--- src/rtl/rand_pulse_sched.sv ---
// rand_pulse_sched: shares one stretched output pulse channel among N_SRC
// pulse sources. Rising edges on each source are latched as pending
// requests and served round-robin. Each grant produces a fixed-length pulse
// followed by optional dead time. Accepted and dropped events are counted.
//
// Ports:
//   clk         system clock, rising edge
//   rst         asynchronous reset, active-high
//   en          scheduler enable (gates edge latching and new grants)
//   src_pulse   level outputs of the pulse generators
//   pulse_len   output pulse length in cycles (0 is treated as 1)
//   dead_len    idle cycles after each pulse (0 = none)
//   cnt_clr     synchronous clear of both counters (wins over increments)
//   pout        stretched output pulse (registered)
//   pout_src    index of the source owning the current/last pulse
//   busy        high while in ACTIVE or DEAD
//   accept_cnt  granted events, saturating
//   drop_cnt    events lost to pile-up on an already pending source, saturating
module rand_pulse_sched #(
  parameter int N_SRC = 4,
  parameter int LEN_W = 5,
  parameter int CNT_W = 16
) (
  input  logic                     clk,
  input  logic                     rst,
  input  logic                     en,
  input  logic [N_SRC-1:0]         src_pulse,
  input  logic [LEN_W-1:0]         pulse_len,
  input  logic [LEN_W-1:0]         dead_len,
  input  logic                     cnt_clr,
  output logic                     pout,
  output logic [$clog2(N_SRC)-1:0] pout_src,
  output logic                     busy,
  output logic [CNT_W-1:0]         accept_cnt,
  output logic [CNT_W-1:0]         drop_cnt
);

  localparam int IDX_W = $clog2(N_SRC);

  typedef enum logic [1:0] {IDLE, ACTIVE, DEAD} state_t;

  state_t           state;
  logic [N_SRC-1:0] dly;
  logic [N_SRC-1:0] pend;
  logic [IDX_W-1:0] rr_ptr;
  logic [LEN_W-1:0] len_cnt;
  logic [LEN_W-1:0] dead_cnt;

  logic [N_SRC-1:0] rise;
  logic [N_SRC-1:0] gnt_mask;
  logic [N_SRC-1:0] drop_vec;
  logic             gnt_ok;
  logic [IDX_W-1:0] gnt_idx;
  logic [CNT_W:0]   ndrop;
  logic [CNT_W:0]   drop_sum;
  logic [CNT_W-1:0] drop_next;
  logic [CNT_W-1:0] acc_next;
  int unsigned      j;

  assign rise = src_pulse & ~dly & {N_SRC{en}};

  // Round-robin search starting just after the last granted index.
  always_comb begin
    gnt_ok  = 1'b0;
    gnt_idx = '0;
    j       = 0;
    if (state == IDLE && en) begin
      for (int unsigned k = 1; k <= N_SRC; k++) begin
        j = (int'(rr_ptr) + k) % N_SRC;
        if (!gnt_ok && pend[j]) begin
          gnt_ok  = 1'b1;
          gnt_idx = IDX_W'(j);
        end
      end
    end
  end

  always_comb begin
    gnt_mask = '0;
    if (gnt_ok) gnt_mask[gnt_idx] = 1'b1;
  end

  // An edge on a source being granted this cycle re-arms it instead of dropping.
  assign drop_vec = rise & pend & ~gnt_mask;

  always_comb begin
    ndrop = '0;
    for (int unsigned k = 0; k < N_SRC; k++)
      ndrop = ndrop + (CNT_W+1)'(drop_vec[k]);
  end

  assign drop_sum  = {1'b0, drop_cnt} + ndrop;
  assign drop_next = drop_sum[CNT_W] ? '1 : drop_sum[CNT_W-1:0];
  assign acc_next  = (gnt_ok && accept_cnt != '1) ? accept_cnt + 1'b1 : accept_cnt;

  always_ff @(posedge clk or posedge rst) begin
    if (rst) begin
      state      <= IDLE;
      dly        <= '0;
      pend       <= '0;
      rr_ptr     <= IDX_W'(N_SRC - 1);
      len_cnt    <= '0;
      dead_cnt   <= '0;
      pout       <= 1'b0;
      pout_src   <= '0;
      busy       <= 1'b0;
      accept_cnt <= '0;
      drop_cnt   <= '0;
    end else begin
      dly  <= src_pulse;
      pend <= (pend & ~gnt_mask) | rise;

      if (cnt_clr) begin
        accept_cnt <= '0;
        drop_cnt   <= '0;
      end else begin
        accept_cnt <= acc_next;
        drop_cnt   <= drop_next;
      end

      case (state)
        IDLE: begin
          if (gnt_ok) begin
            rr_ptr   <= gnt_idx;
            pout_src <= gnt_idx;
            pout     <= 1'b1;
            busy     <= 1'b1;
            len_cnt  <= (pulse_len == '0) ? '0 : pulse_len - 1'b1;
            state    <= ACTIVE;
          end
        end
        ACTIVE: begin
          if (len_cnt == '0) begin
            pout <= 1'b0;
            if (dead_len == '0) begin
              busy  <= 1'b0;
              state <= IDLE;
            end else begin
              dead_cnt <= dead_len - 1'b1;
              state    <= DEAD;
            end
          end else begin
            len_cnt <= len_cnt - 1'b1;
          end
        end
        DEAD: begin
          if (dead_cnt == '0) begin
            busy  <= 1'b0;
            state <= IDLE;
          end else begin
            dead_cnt <= dead_cnt - 1'b1;
          end
        end
        default: begin
          state <= IDLE;
          pout  <= 1'b0;
          busy  <= 1'b0;
        end
      endcase
    end
  end

endmodule

--- config.mk ---
export PLATFORM = ihp-sg13g2
export DESIGN_NAME = rand_pulse_sched
export DESIGN_NICKNAME = d
export VERILOG_FILES = /design/src/rtl/rand_pulse_sched.sv
export SDC_FILE = /design/constraint.sdc
export NUM_CORES = 1
export LEC_CHECK = 0
export BUFFER_PORTS_ARGS = -buffer_cell sg13g2_buf_2
export CAP_MARGIN = 20
export CORE_MARGIN = 20
export CORE_UTILIZATION = 40
export CTS_BUF_LIST = sg13g2_buf_4
export CTS_CLUSTER_DIAMETER = 80
export DETAILED_ROUTE_END_ITERATION = 8
export RECOVER_POWER = 25
export SKIP_LAST_GASP = 1
export SLEW_MARGIN = 25
export SYNTH_ARGS = -nofsm -noshare
export SYNTH_HDL_FRONTEND = slang
export SYNTH_SLANG_ARGS = --single-unit
--- constraint.sdc ---
create_clock -name clk -period 2.1 [get_ports clk]
set_clock_uncertainty 0.1 [all_clocks]
set_input_delay 0.315 -clock clk [delete_from_list [all_inputs] [get_ports clk]]
set_output_delay 0.315 -clock clk [all_outputs]
set_load 0.03 [all_outputs]
--- ihp-sg13g2_excerpts/config.mk ---
# Excerpt of ihp-sg13g2/config.mk
# The design's config.mk overrides what is set with ?=.
export DONT_USE_CELLS += \
sg13g2_lgcp_1 \
sg13g2_sighold \
sg13g2_slgcp_1 \
sg13g2_dfrbp_2
export CORE_MARGIN ?= 17.5
export PLACE_DENSITY ?= 0.65
export MIN_ROUTING_LAYER    ?= Metal2
export MAX_ROUTING_LAYER    ?= Metal5
--- ihp-sg13g2_excerpts/tech.lef ---
# Excerpt of ihp-sg13g2/lef/sg13g2_tech.lef
LAYER Metal2
  TYPE ROUTING ;
  DIRECTION VERTICAL ;
  PITCH 0.48 ;
  WIDTH 0.20 ;
END Metal2
LAYER Metal3
  TYPE ROUTING ;
  DIRECTION HORIZONTAL ;
  PITCH 0.42 ;
  WIDTH 0.20 ;
END Metal3
LAYER Metal4
  TYPE ROUTING ;
  DIRECTION VERTICAL ;
  PITCH 0.48 ;
  WIDTH 0.20 ;
END Metal4
LAYER Metal5
  TYPE ROUTING ;
  DIRECTION HORIZONTAL ;
  PITCH 0.42 ;
  WIDTH 0.20 ;
END Metal5
# Excerpt of ihp-sg13g2/lef/sg13g2_stdcell.lef
SITE CoreSite
  CLASS CORE ;
  SIZE 0.48 BY 3.78 ;
END CoreSite
--- ihp-sg13g2_excerpts/setRC.tcl ---
# Excerpt of ihp-sg13g2/setRC.tcl
# kohm/um and pF/um, for estimates until the routed wires are extracted.
set_layer_rc -layer Metal2 -resistance 2.53519E-03 -capacitance 1.69121E-04
set_layer_rc -layer Metal3 -resistance 1.54329E-03 -capacitance 1.82832E-04
set_layer_rc -layer Metal4 -resistance 6.31424E-04 -capacitance 1.66454E-04
set_layer_rc -layer Metal5 -resistance 6.84051E-04 -capacitance 8.57431E-05
set_wire_rc -signal -resistance 2.07259E-03 -capacitance 1.73072E-04
set_wire_rc -clock -resistance 2.48603E-03 -capacitance 1.44812E-04
--- ihp-sg13g2_excerpts/cells.lib ---
/* Parts of the Liberty data used for synthesis and timing (excerpt, values as in the source). It
   holds, for a selection of cell families, the type with the most total area after synthesis of the
   first run. It also covers part of the worst setup path after layout of the first run. Some of
   that path's arcs have their delay table, in full. Further tables are examples, with their first
   few index points only. Everything else is left out. */
/* ihp-sg13g2/lib/sg13g2_stdcell_typ_1p20V_25C.lib */
library (sg13g2_stdcell_typ_1p20V_25C) {
  delay_model : table_lookup;
  capacitive_load_unit (1,pf);
  leakage_power_unit : "1pW";
  time_unit : "1ns";
  voltage_unit : "1V";
  input_threshold_pct_fall : 50;
  input_threshold_pct_rise : 50;
  nom_temperature : 25;
  nom_voltage : 1.2;
  output_threshold_pct_fall : 50;
  output_threshold_pct_rise : 50;
  slew_lower_threshold_pct_fall : 20;
  slew_lower_threshold_pct_rise : 20;
  slew_upper_threshold_pct_fall : 80;
  slew_upper_threshold_pct_rise : 80;
  operating_conditions (sg13g2_stdcell_typ_1p20V_25C) {
    process : 1;
    temperature : 25;
    voltage : 1.2;
  }
  power_lut_template (POWER_7x7ds1) {
    variable_1 : input_transition_time;
    variable_2 : total_output_net_capacitance;
  }
  lu_table_template (TIMING_DELAY_7x7ds1) {
    variable_1 : input_net_transition;
    variable_2 : total_output_net_capacitance;
  }
  power_lut_template (passive_POWER_7x1ds1) {
    variable_1 : input_transition_time;
  }
  cell (sg13g2_a21oi_1) {
    area : 9.072;
    cell_leakage_power : 114.477;
    pin (Y) {
      direction : "output";
      function : "!((A1*A2)+B1)";
      max_capacitance : 0.3;
    }
    pin (A1) {
      direction : "input";
      capacitance : 0.00301392;
      rise_capacitance : 0.00298592;
      fall_capacitance : 0.00304192;
    }
    pin (A2) {
      direction : "input";
      capacitance : 0.00304949;
      rise_capacitance : 0.00309582;
      fall_capacitance : 0.00300316;
    }
    pin (B1) {
      direction : "input";
      capacitance : 0.00287829;
      rise_capacitance : 0.0029488;
      fall_capacitance : 0.00280779;
    }
  }
  cell (sg13g2_dfrbpq_1) {
    area : 48.9888;
    cell_leakage_power : 510.516;
    pin (Q) {
      direction : "output";
      function : "IQ";
      max_capacitance : 0.3;
    }
    pin (CLK) {
      direction : "input";
      capacitance : 0.00276968;
      rise_capacitance : 0.00296935;
      fall_capacitance : 0.00253673;
      internal_power () {
        rise_power (passive_POWER_7x1ds1) {
          index_1 ("0.0186, 0.0966, 0.174");
          values ( \
            "0.0110468, 0.0106605, 0.0106869" \
          );
        }
      }
    }
    pin (D) {
      direction : "input";
      capacitance : 0.00141962;
      rise_capacitance : 0.00140953;
      fall_capacitance : 0.00142972;
    }
    pin (RESET_B) {
      direction : "input";
      capacitance : 0.00508666;
      rise_capacitance : 0.00509659;
      fall_capacitance : 0.00507838;
    }
    ff (IQ,IQN) {
      clear : "RESET_B'";
      clocked_on : "CLK";
      next_state : "D";
    }
  }
  cell (sg13g2_nand4_1) {
    area : 10.8864;
    pin (Y) {
      direction : "output";
      function : "!(A*B*C*D)";
      max_capacitance : 0.3;
      timing () {
        related_pin : "B";
        timing_sense : negative_unate;
        timing_type : combinational;
        cell_fall (TIMING_DELAY_7x7ds1) {
          index_1 ("0.0186, 0.0966, 0.174, 0.3294, 0.6408, 1.263, 2.5074");
          index_2 ("0.001, 0.0234, 0.039, 0.0648, 0.108, 0.18, 0.3");
          values ( \
            "0.0712232, 0.249198, 0.371532, 0.573904, 0.912287, 1.4768, 2.41725", \
            "0.0971045, 0.281225, 0.404159, 0.607289, 0.945852, 1.51009, 2.45048", \
            "0.115536, 0.311595, 0.435433, 0.638403, 0.97753, 1.54208, 2.48256", \
            "0.142168, 0.366828, 0.495835, 0.701153, 1.0408, 1.60588, 2.54714", \
            "0.179651, 0.458491, 0.602686, 0.821321, 1.16821, 1.73442, 2.67545", \
            "0.235331, 0.597597, 0.774187, 1.02576, 1.4034, 1.98936, 2.93715", \
            "0.322433, 0.80121, 1.02814, 1.34115, 1.78887, 2.44142, 3.4374" \
          );
        }
      }
    }
    pin (A) {
      direction : "input";
      capacitance : 0.00287103;
      rise_capacitance : 0.00290247;
      fall_capacitance : 0.00283958;
    }
    pin (B) {
      direction : "input";
      capacitance : 0.00301034;
      rise_capacitance : 0.00310698;
      fall_capacitance : 0.00291369;
    }
    pin (C) {
      direction : "input";
      capacitance : 0.00302907;
      rise_capacitance : 0.00313842;
      fall_capacitance : 0.00291972;
    }
    pin (D) {
      direction : "input";
      capacitance : 0.00299934;
      rise_capacitance : 0.00312127;
      fall_capacitance : 0.00287742;
    }
  }
  cell (sg13g2_nor2_1) {
    area : 7.2576;
    cell_leakage_power : 82.9235;
    pin (Y) {
      direction : "output";
      function : "!(A+B)";
      max_capacitance : 0.3;
      internal_power () {
        related_pin : "B";
        rise_power (POWER_7x7ds1) {
          index_1 ("0.0186, 0.0966, 0.174");
          index_2 ("0.001, 0.0234");
          values ( \
            "0.00214703, 0.00254861", \
            "0.00206685, 0.00230515", \
            "0.00221496, 0.00228389" \
          );
        }
      }
    }
    pin (A) {
      direction : "input";
      capacitance : 0.00304068;
      rise_capacitance : 0.00301218;
      fall_capacitance : 0.00306918;
    }
    pin (B) {
      direction : "input";
      capacitance : 0.00291906;
      rise_capacitance : 0.00299277;
      fall_capacitance : 0.00284534;
    }
  }
  cell (sg13g2_nor3_1) {
    area : 9.072;
    pin (Y) {
      direction : "output";
      function : "!(A+B+C)";
      max_capacitance : 0.3;
      timing () {
        related_pin : "C";
        timing_sense : negative_unate;
        timing_type : combinational;
        cell_rise (TIMING_DELAY_7x7ds1) {
          index_1 ("0.0186, 0.0966, 0.174, 0.3294, 0.6408, 1.263, 2.5074");
          index_2 ("0.001, 0.0234, 0.039, 0.0648, 0.108, 0.18, 0.3");
          values ( \
            "0.05497, 0.255903, 0.392517, 0.618077, 0.995398, 1.62475, 2.67217", \
            "0.079928, 0.28532, 0.42247, 0.648649, 1.02742, 1.6559, 2.70405", \
            "0.0963977, 0.315647, 0.452484, 0.678887, 1.0568, 1.68655, 2.73439", \
            "0.11943, 0.375461, 0.516709, 0.74326, 1.12112, 1.75048, 2.79877", \
            "0.152682, 0.473243, 0.633798, 0.873176, 1.25466, 1.88333, 2.93113", \
            "0.200094, 0.611651, 0.809913, 1.09075, 1.50509, 2.14683, 3.19143", \
            "0.268871, 0.802406, 1.05985, 1.41127, 1.91209, 2.6306, 3.7215" \
          );
        }
      }
    }
    pin (A) {
      direction : "input";
      capacitance : 0.00301098;
      rise_capacitance : 0.00297013;
      fall_capacitance : 0.00305182;
    }
    pin (B) {
      direction : "input";
      capacitance : 0.00302226;
      rise_capacitance : 0.00301265;
      fall_capacitance : 0.00303188;
    }
    pin (C) {
      direction : "input";
      capacitance : 0.00289876;
      rise_capacitance : 0.00297618;
      fall_capacitance : 0.00282134;
    }
  }
  cell (sg13g2_o21ai_1) {
    area : 9.072;
    cell_leakage_power : 126.64;
    pin (Y) {
      direction : "output";
      function : "!((A1+A2)*B1)";
      max_capacitance : 0.3;
    }
    pin (A1) {
      direction : "input";
      capacitance : 0.00337155;
      rise_capacitance : 0.00346418;
      fall_capacitance : 0.00327892;
    }
    pin (A2) {
      direction : "input";
      capacitance : 0.0033406;
      rise_capacitance : 0.00352754;
      fall_capacitance : 0.00315366;
    }
    pin (B1) {
      direction : "input";
      capacitance : 0.00320963;
      rise_capacitance : 0.00329962;
      fall_capacitance : 0.00311964;
    }
  }
}
== Yosys cells after proc, flatten, opt, wreduce, memory -nomap -nowiden ==
Cells that the tools add are included.
Widths: inputs -> output; s select.

* Flip-flop bits (word level): 58
* Bits of input ports: 18
* Logic and storage cells: 120

* Add/sub/neg operators: 13
* Order comparisons: 6
* Equality and inequality tests: 10
* Multiplexer cells: 48
* Bitwise operators: 9
* Reduce and logical (&&, ||, !) cells: 23

{| class="wikitable"
|+ Operators by type and width
! operator !! count
|-
| $mux 16 || 4
|-
| $mux 5 || 6
|-
| $and 4x4->4 || 5
|-
| $logic_not 5->1 || 4
|-
| $pmux 5 s2 || 2
|-
| $sub 5x1->5 const B || 4
|-
| $mux 1 || 18
|-
| $mux 2 || 9
|-
| $add 16x4->17 || 1
|-
| $add 16x1->16 const B || 1
|-
| $ne 16x16->1 const B || 1
|-
| $lt 2x3->1 const B || 5
|-
| $ne 2x2->1 const B || 7
|-
| $reduce_and 3->1 || 3
|-
| $bmux 1 s2 || 4
|-
| $not 4->4 || 2
|-
| $reduce_and 4->1 || 2
|-
| $logic_and 1x1->1 || 6
|-
| $pmux 1 s3 || 2
|-
| $pmux 2 s3 || 1
|-
| $reduce_bool 2->1 || 3
|-
| $add 2x1->2 const B || 2
|-
| $add 2x2->2 const B || 2
|-
| $add 3x1->4 || 1
|-
| 12 further kinds || 14
|}

== Depth between registers and ports, before layout ==
Gate-level depths: netlist of the first run.

* Depth in word-level cells: 30
* Depth in mapped cells: 10
* Depth with buffers taken out: 8

== Least setup slack after synthesis of the first run ==
OpenSTA, ideal clock, no wires.

* Path type: register -> register
* Start point: register drop_cnt[3]
* End point: register drop_cnt[10]
* Data arrival time: 1.535 ns
* Data required time: 1.870 ns
* Path slack: 0.336 ns
* Stages on the path, launching flop included: 10
* Path buffers: 1
* Period minus slack after synthesis: 1.764 ns
* Cells stage by stage: dfrbpq_1 > and4_1 > buf_1 > nand4_1 > nor2_1 > and2_1 > and3_1 > nand4_1 > and4_1 > nor3_1

* Word-level cells in the longest chain between the ends: 3

{| class="wikitable"
|+ RTL lines
! what !! line !! text
|-
| from (decl) || 35 || <nowiki>output logic [CNT_W-1:0] drop_cnt</nowiki>
|-
| from (signal assigned) || 118 || <nowiki>drop_cnt <= drop_next;</nowiki>
|-
| $add 16x4->17 || 92 || <nowiki>assign drop_sum = {1'b0, drop_cnt} + ndrop;</nowiki>
|-
| $mux 16 || 93 || <nowiki>assign drop_next = drop_sum[CNT_W] ? '1 : drop_sum[CNT_W-1:0];</nowiki>
|-
| $mux 16 || 113 || <nowiki>if (cnt_clr) begin</nowiki>
|}

Every way passes these cells.
A chain may end at the register's enable or synchronous reset.

== Worst setup path after layout of the first run ==
* Start point: register rr_ptr[1]
* End point: register drop_cnt[10]

* Word-level cells in the longest chain between the ends: 30
* Elaborated cells between the ends (all ways): 45
* Classes of those cells: add/sub: 8; order compare: 2; mux: 26; bitwise: 2; reduce/logical: 7

{| class="wikitable"
|+ RTL lines
! what !! line !! text
|-
| from (decl) || 45 || <nowiki>logic [IDX_W-1:0] rr_ptr;</nowiki>
|-
| from (signal assigned) || 101 || <nowiki>rr_ptr <= IDX_W'(N_SRC - 1);</nowiki>
|-
| from (signal assigned) || 124 || <nowiki>rr_ptr <= gnt_idx;</nowiki>
|-
| $add 2x1->2 || 69 || <nowiki>j = (int'(rr_ptr) + k) % N_SRC;</nowiki>
|-
| $bmux 1 s2 || 70 || <nowiki>if (!gnt_ok && pend[j]) begin</nowiki>
|-
| $mux 1 (not written as such) || 70 ||
|-
| $mux 1 || 70 ||
|-
| $mux 1 || 67 || <nowiki>if (state == IDLE && en) begin</nowiki>
|-
| $logic_not 1->1 || 70 ||
|-
| $logic_and 1x1->1 || 70 ||
|-
| $mux 1 || 70 ||
|-
| (+14 left out) || - ||
|-
| $not 4->4 * || 84 || <nowiki>assign drop_vec = rise & pend & ~gnt_mask;</nowiki>
|-
| $and 4x4->4 * || 84 ||
|-
| $add 1x1->2 || 89 || <nowiki>ndrop = ndrop + (CNT_W+1)'(drop_vec[k]);</nowiki>
|-
| $add 2x1->3 || 89 ||
|-
| $add 3x1->4 * || 89 ||
|-
| $add 16x4->17 * || 92 ||
|-
| $mux 16 * || 93 ||
|-
| $mux 16 * || 113 ||
|}

Every way passes the cells marked *; elsewhere a longest branch is shown, timed or not. The select of a mux whose other input is x is not followed.

== Use of the excerpt's cells after synthesis of the first run ==
{| class="wikitable"
|+ Instances and area
! cell type !! count !! total area (µm²)
|-
| dfrbpq_1 || 58 || 2841.4
|-
| nor2_1 || 48 || 348.4
|-
| o21ai_1 || 31 || 281.2
|-
| a21oi_1 || 27 || 244.9
|-
| nor3_1 || 21 || 190.5
|-
| nand4_1 || 9 || 98.0
|-
| other types (26) || 190 || 1982.8
|-
| all cells || 384 || 5987.2
|}

== Slew, load and delay along the final worst setup path of the first run ==
Extracted parasitics: loads include the wires, and delays are computed at the effective capacitance, not at the whole load.

* Path type: register -> register
* Clock arrival at the launching flip-flop: 0.2831 ns

{| class="wikitable"
|+ Arc by arc
! cell type !! pins !! transitions !! input wire delay (ns) !! input slew (ns) !! load capacitance (pF) !! cell delay (ns) !! arrival at the output (ns)
|-
| dfrbpq_1 || CLK -> Q || rise -> rise || 0.0000 || 0.0415 || 0.0253 || 0.2379 || 0.5210
|-
| nand2b_1 || A_N -> Y || rise -> rise || 0.0002 || 0.1084 || 0.0152 || 0.1305 || 0.6516
|-
| a21o_1 || A2 -> X || rise -> rise || 0.0001 || 0.0818 || 0.0090 || 0.1371 || 0.7888
|-
| nand4_1 || B -> Y || rise -> fall || 0.0001 || 0.0516 || 0.0168 || 0.2094 || 0.9983
|-
| a221oi_1 || B1 -> Y || fall -> rise || 0.0002 || 0.2136 || 0.0082 || 0.2182 || 1.2166
|-
| buf_1 || A -> X || rise -> rise || 0.0001 || 0.1684 || 0.0090 || 0.1260 || 1.3427
|-
| nor4_1 || D -> Y || rise -> fall || 0.0002 || 0.0493 || 0.0108 || 0.0616 || 1.4045
|-
| or4_1 || C -> X || fall -> fall || 0.0001 || 0.0721 || 0.0300 || 0.2882 || 1.6928
|-
| buf_1 || A -> X || fall -> fall || 0.0006 || 0.1232 || 0.0156 || 0.1295 || 1.8228
|-
| and4_1 || B -> X || fall -> fall || 0.0001 || 0.0584 || 0.0074 || 0.1048 || 1.9278
|-
| nor3_1 || C -> Y || fall -> rise || 0.0001 || 0.0380 || 0.0050 || 0.0972 || 2.0251
|}

* Data arrival time: 2.0251 ns
* Data required time: 2.1433 ns
* Path slack: 0.1182 ns

==> flow_summary.ini, run 1 <==
[synthesis]
synth.top_cell.area_share = 0.475
synth.top_cells.by_count = dfrbpq_1 (58), nor2_1 (48), o21ai_1 (31), nand2_1 (29), a21oi_1 (27)
post_synthesis_average_cell_area_sq_um = 15.6
post_synth_num_cell_types = 32
synth_area_leaders = dfrbpq_1 (47%), nor2_1 (5.8%), o21ai_1 (4.7%), a21oi_1 (4.1%), nand2_1 (3.5%)
mappedNetlistArea_sq_mm = 0.00599
part_of_the_yosys_area_used_for_sequential_elements = 0.475
yosys_most_used_dff = dfrbpq_1
synth-warning-count = 1
count_of_state_elements_after_synthesis = 58
synth.most_common_cell = dfrbpq_1
syn_nets = 402
synth_largest_area_cell = dfrbpq_1
netlist_instances = 384

[cts]
tritoncts_clock_tree = built
cts_buffers = 17
cts.sinks = 58
clk-insertion-delay-late_ps = 280
h-tree-depth = 4
ctsRootBufferMaster = buf_4
clockBufferDepth = 2
cts.clk_slew.worst_paths_ps = 40
cts.repair.resized = 0

[timing]
finalSetupViolations = 0
timing.fmax_mhz = 505
hold_violations = 0
timing.final.crit_share = 0.944
final_slew_violations = 0
max-slew-margin-rel = 0.874
setup_tns_ps = 0
grt_setup_unrepaired = true
drv_fanout = 1
max_slew.worst_pin.slew_ps = 315
min_cycle_time_layout_ps = 1980

[drt]
drt_pass1_iterations = 4
remaining_drc_errors = 0
post_drt_wl_per_cell_um = 24.3
num_vias = 2983
routed-wl-metal3_um = 4770
route.layer.metal2.wl_um = 6840
totalWireLength_um = 11900
wl_metal4_um = 245
detail_route.vias_per_cell = 6.11
drt.antenna.violating_nets = 0
initialDrtViolationCount = 156

[placed_design]
gpl.final_weighted_congestion = 0.495
detailed_place.area_sq_mm = 0.00659
detailed_placement_wirelength_estimate_um = 8920
io_buffer_count = 53

[die]
initial_utilization = 0.419
taps = 0
die_h_um = 162
fp-row-count = 31
die_width_um = 162
io_pins = 54
fp.coreArea_sq_mm = 0.0143
floorplan.die_area_sq_mm = 0.0264

[power_and_ir_drop]
swShare = 0.279
combinationalPowerShare = 0.266
power.share.sequential = 0.568
power.internal_mw = 2.50
switching_power_mw = 0.965
fraction_of_power_consumed_by_the_clock_network = 0.166
power.density_cell_area_mw_per_mm2 = 497
vdd_drop_max_v = 0.00905
power.static_leakage_nw = 483
report.power.total_mw = 3.46

[global_route]
remaining_overflow_grt = 0
first_global_vias = 2989
grt_max_degree = 17
grt_first_pass_wirelength_um = 19000
antenna_found_initial = 0
groute.usage.overall = 0.0630

[setup_path]
worst-endpoint-required_ps = 2140
criticalPathCategory = register to register
ff2ff_setup_slack_ps = 120
worstPathMaxFanout = 6
r2r_cells = 10
worstPathArrival_ps = 2030
worst_setup_path_end_kind = register
setup.worst_path.start_class = register

[status]
status = finished with violations
violations = fanout limit

[layout]
finish.net_count = 502
area.growth.synth_to_final_pct = 16.3
final.fill_count = 868
insertedDiodeCount = 0
stdcell_area_sq_mm = 0.00697
proportion_of_layout_cells_with_a_drive_suffix_above_1 = 0.152

[hold_path]
hp-class = input pin to register
hold_depth = 1

[flow_run]
max_cap_viol_count = 0
-- flip-flops by register name, summed over array words and instances (netlist names) --
register / flops
state: 2
drop_cnt: 16
pend: 4
pout: 1
busy: 1
accept_cnt: 16
len_cnt: 5
dead_cnt: 5
dly: 4
pout_src: 2
rr_ptr: 2
-- area by class of cell --
type	count	area, sq um	area share
Multi-Input combinational cell	295	2950	0.423
Sequential cell	58	2840	0.408
Timing Repair Buffer	91	784	0.113
Clock buffer	17	247	0.0354
Inverter	21	114	0.0164
Clock inverter	6	32.7	0.00469
-- logic make-up after synthesis --
family / after synthesis / synth area share
and+or+nand+nor: 186 / 0.283
muxes: 10 / 0.0303
buffers and inverters: 31 / 0.0333
DFF: 58 / 0.475
xor gates and xnor gates: 20 / 0.0485
AOI/OAI and AO/OA: 79 / 0.131
-- power groups by stage --
stage          clock (mW)  combinational (mW)  sequential, mW
6_report            0.574               0.922            1.97
5_1_grt             0.638                1.03            1.99
4_1_cts             0.592               0.910            1.96
3_5_place_dp            0               0.907            1.98
3_3_place_gp            0               0.891            1.98
2_1_floorplan           0               0.619            1.99
-- critical path, stage by stage (launching register included) --
cell	delay, ps
dfrbpq_1	240
nand2b_1	130
a21o_1	140
nand4_1	210
a221oi_1	220
buf_1	130
nor4_1	60
or4_1	290
buf_1	130
and4_1	100
nor3_1	100
-- path summary, 6_finish.rpt --
path / startpoint / to
setup / recovery: rr_ptr[1] / drop_cnt[10]
hold / removal: src_pulse[1] / dly[1]
setup reg to reg: rr_ptr[1] / drop_cnt[10]
hold reg to reg: dly[2] / pend[2]
max in group asynchronous: rst / accept_cnt[7]
min in group asynchronous: rst / accept_cnt[12]
-- repair_timing --
action	4_1_cts	5_1_grt
hold buffers	0	3
setup buffers	0	7
endpoints found under the hold margin	0	3
setup endpoints to repair	0	11
-- cell usage in the layout (no fill, tap or decap) --
cell type / netlist / layout
nor3_1: 21 / 21
nor3_2: 1 / 1
buf_2: 3 / 53
o21ai_1: 31 / 31
buf_1: 6 / 35
or3_1: 1 / 1
inv_1: 21 / 27
dlygate4sd3_1: 0 / 3
nor4_1: 8 / 8
nand4_1: 9 / 9
buf_4: 1 / 17
nor4_2: 1 / 1
nor2_1: 48 / 48
or4_1: 3 / 3
or2_1: 7 / 7
a22oi_1: 9 / 9
nor2_2: 1 / 1
and4_1: 9 / 9
nand3_1: 17 / 17
nand2_2: 1 / 1
nor2b_1: 10 / 10
xnor2_1: 7 / 7
xor2_1: 13 / 13
and2_1: 7 / 7
nand3b_1: 3 / 3
nand2b_1: 7 / 7
mux2_1: 10 / 10
nand2_1: 29 / 29
and3_1: 3 / 3
a21oi_1: 27 / 27
dfrbpq_1: 58 / 58
a21o_1: 9 / 9
a221oi_1: 3 / 3
-- per-layer routing --
metal / track usage / share of wire
Metal4: 0 / 0.021
Metal3: 0.0895 / 0.40
Metal5: 0 / 0
Metal2: 0.172 / 0.58
-- through the flow --
step | setup WS (ps) | util | hold slack (ps) | std cells
after floorplan | 336 | - | 156 | 384
after global placement | 81.4 | 0.461 | 163 | 455
after detailed placement | 3.93 | 0.461 | 169 | 455
after CTS | 99.3 | 0.481 | 14.2 | 478
after global routing | -14.8 | 0.488 | 22.6 | 488
final | 118 | 0.488 | 48.5 | 488
(Power assumes the default switching activity.)
==> run 2, diff against run 1 <==
Settings changed: PLACE_DENSITY set to 0.69.
==> run 2 against run 1 <==
Effect of this change:
- the flow still finishes with violations (fanout limit)
- die area unchanged
- design area fell by 0.89%
- first-iteration DRC count is 31% higher
- maximum frequency is 0.57% lower
- non-clock buffer count is 7 lower
- setup slack got worse by 11 ps
- highest routed layer unchanged
- worst hold slack worse by 19 ps
==> flow_summary.ini, run 2 (synthesized netlist as in run 1, its figures left out) <==
[status]
status = finished with violations
violations = fanout limit

[timing]
final_slew_violations = 0
timing.fmax_mhz = 502
drv_fanout = 1
setup_tns_ps = 0
min_cycle_time_layout_ps = 1990
timing.final.crit_share = 0.949
max-slew-margin-rel = 0.855
finalSetupViolations = 0
fin_worst_hold_slack_ps = 29.8
max_slew.worst_pin.slew_ps = 363
hold_violations = 0
final_critical_path_setup_slack_ps = 107

[placed_design]
placement.setup.worst_slack_ps = 78.2
detailed_placement_wirelength_estimate_um = 8800
detailed_place.area_sq_mm = 0.00658
io_buffer_count = 53
gpl.final_weighted_congestion = 0.499

[setup_path]
setup.worst_path.start_class = register
r2r_cells = 9
criticalPathCategory = register to register
path_common_cell = a22oi_1
worstPathMaxFanout = 8
worstPathArrival_ps = 2060
crit-reg2reg-launch = pend[0]
buffering_stage_count_on_the_worst_path_with_inverters_included = 1
ff2ff_setup_slack_ps = 110
timing.critical_path.max_delay_family = simple AND/OR/NAND/NOR gates
worst-endpoint-required_ps = 2160
crit_chain = nand2b_1 > a22oi_1 > and3_1 > a21o_1 > a22oi_1 > or4_1 > buf_1 > mux2_1 > and2_1
slowest_stage = or4_1
regToRegEndpoint = drop_cnt[5]
worst_setup_path_end_kind = register
max_stage_delay_ps = 260

[die]
fp-row-count = 31
taps = 0
die_width_um = 162
initial_utilization = 0.419
io_pins = 54
floorplan.die_area_sq_mm = 0.0264
fp.coreArea_sq_mm = 0.0143
die_h_um = 162

[layout]
insertedDiodeCount = 0
proportion_of_layout_cells_with_a_drive_suffix_above_1 = 0.152
area.growth.synth_to_final_pct = 15.3
stdcell_area_sq_mm = 0.00690
finish.net_count = 495
mostFrequentLayoutCell = dfrbpq_1
final_cell_mix = dfrbpq_1 (58), buf_2 (50), nor2_1 (48)
reg.largest.list = accept_cnt x16, drop_cnt x16
final.fill_count = 879

[power_and_ir_drop]
report.power.total_mw = 3.46
vdd_drop_max_v = 0.00487
power.density_cell_area_mw_per_mm2 = 501
power.static_leakage_nw = 486

[global_route]
groute.usage.overall = 0.0616
grt_first_pass_wirelength_um = 18800
first_global_vias = 3078
grt_max_degree = 17
antenna_found_initial = 0
remaining_overflow_grt = 0

[hold_path]
hold_start = src_pulse[3]
worst_hold_path.endpoint = dly[3]
hp-class = input pin to register
hold_depth = 1

[drt]
post_drt_wl_per_cell_um = 23.9
routed-wl-metal3_um = 4720
detail_route.vias_per_cell = 6.27
drt.antenna.violating_nets = 0
remaining_drc_errors = 0
totalWireLength_um = 11500
drt_pass1_iterations = 4
route.layer.metal2.wl_um = 6560
num_vias = 3017
wl_metal4_um = 205
initialDrtViolationCount = 204

[cts]
clk-insertion-delay-late_ps = 280
tritoncts_clock_tree = built
h-tree-depth = 4
clockBufferDepth = 2
count_of_hold_fix_buffers_inserted_at_cts = 0
cts_buffers = 17
cts.sinks = 58
ctsRootBufferMaster = buf_4
cts.clk_slew.worst_paths_ps = 40

[flow_run]
max_cap_viol_count = 0
==> run 2: cell types whose count changed in the layout (fill, tap and decap cells not counted) <==
cell,delta
buf_2,-3
dlygate4sd3_1,-3
nor4_1,-2
nor4_2,+2
buf_1,-1
==> run 2: where the power goes <==
group | internal (mW) | total [mW] | switching [mW]
clock network | 0.302 | 0.563 | 0.261
registers | 1.82 | 1.97 | 0.151
logic | 0.372 | 0.924 | 0.552
==> run 2: worst reg2reg max path, stage delays in order (launching register included) <==
cell      delay [ps]
dfrbpq_1         240
nand2b_1         160
a22oi_1          180
and3_1           200
a21o_1           220
a22oi_1          140
or4_1            260
buf_1            150
mux2_1           160
and2_1            80
==> run 2: layout make-up <==
type	instances	area (sq um)	share of cell area
clock buffers	17	247	0.0357
flip-flops and latches	58	2840	0.412
clock inverters	6	32.7	0.00473
inverters	21	114	0.0166
repair buffers	84	700	0.101
multi-input cells	295	2970	0.430
==> run 2: metal layers <==
layer,up-vias,track usage,part of all wire
Metal1,1588,-,-
Metal2,1386,0.164,0.57
Metal3,43,0.0910,0.41
Metal4,0,0,0.018
Metal5,-,0,0
==> run 2: stage by stage <==
stage | utilization | cells
6_report | 0.483 | 481
2_1_floorplan | - | 384
4_1_cts | 0.480 | 477
3_5_place_dp | 0.461 | 454
3_3_place_gp | 0.461 | 454
5_1_grt | 0.483 | 481
==> run 2: how the worst max path moves through the flow <==
stage / startpoint / end / slack, ps / cells after the start
global placement: src_pulse[3] / drop_cnt[5] / 130 / 10
floorplan: drop_cnt[3] / drop_cnt[10] / 340 / 9
CTS: pend[3] / drop_cnt[7] / 130 / 9
global route: state[0] / drop_cnt[5] / -20 / 10
finish: pend[0] / drop_cnt[5] / 110 / 9
detailed placement: en / drop_cnt[5] / 80 / 11
==> run 2: repair_timing <==
action | 4_1_cts | 5_1_grt
gates resized for setup | 0 | 2
setup endpoints to repair | 0 | 3
endpoints found under the hold margin | 0 | 0
setup buffers | 0 | 4
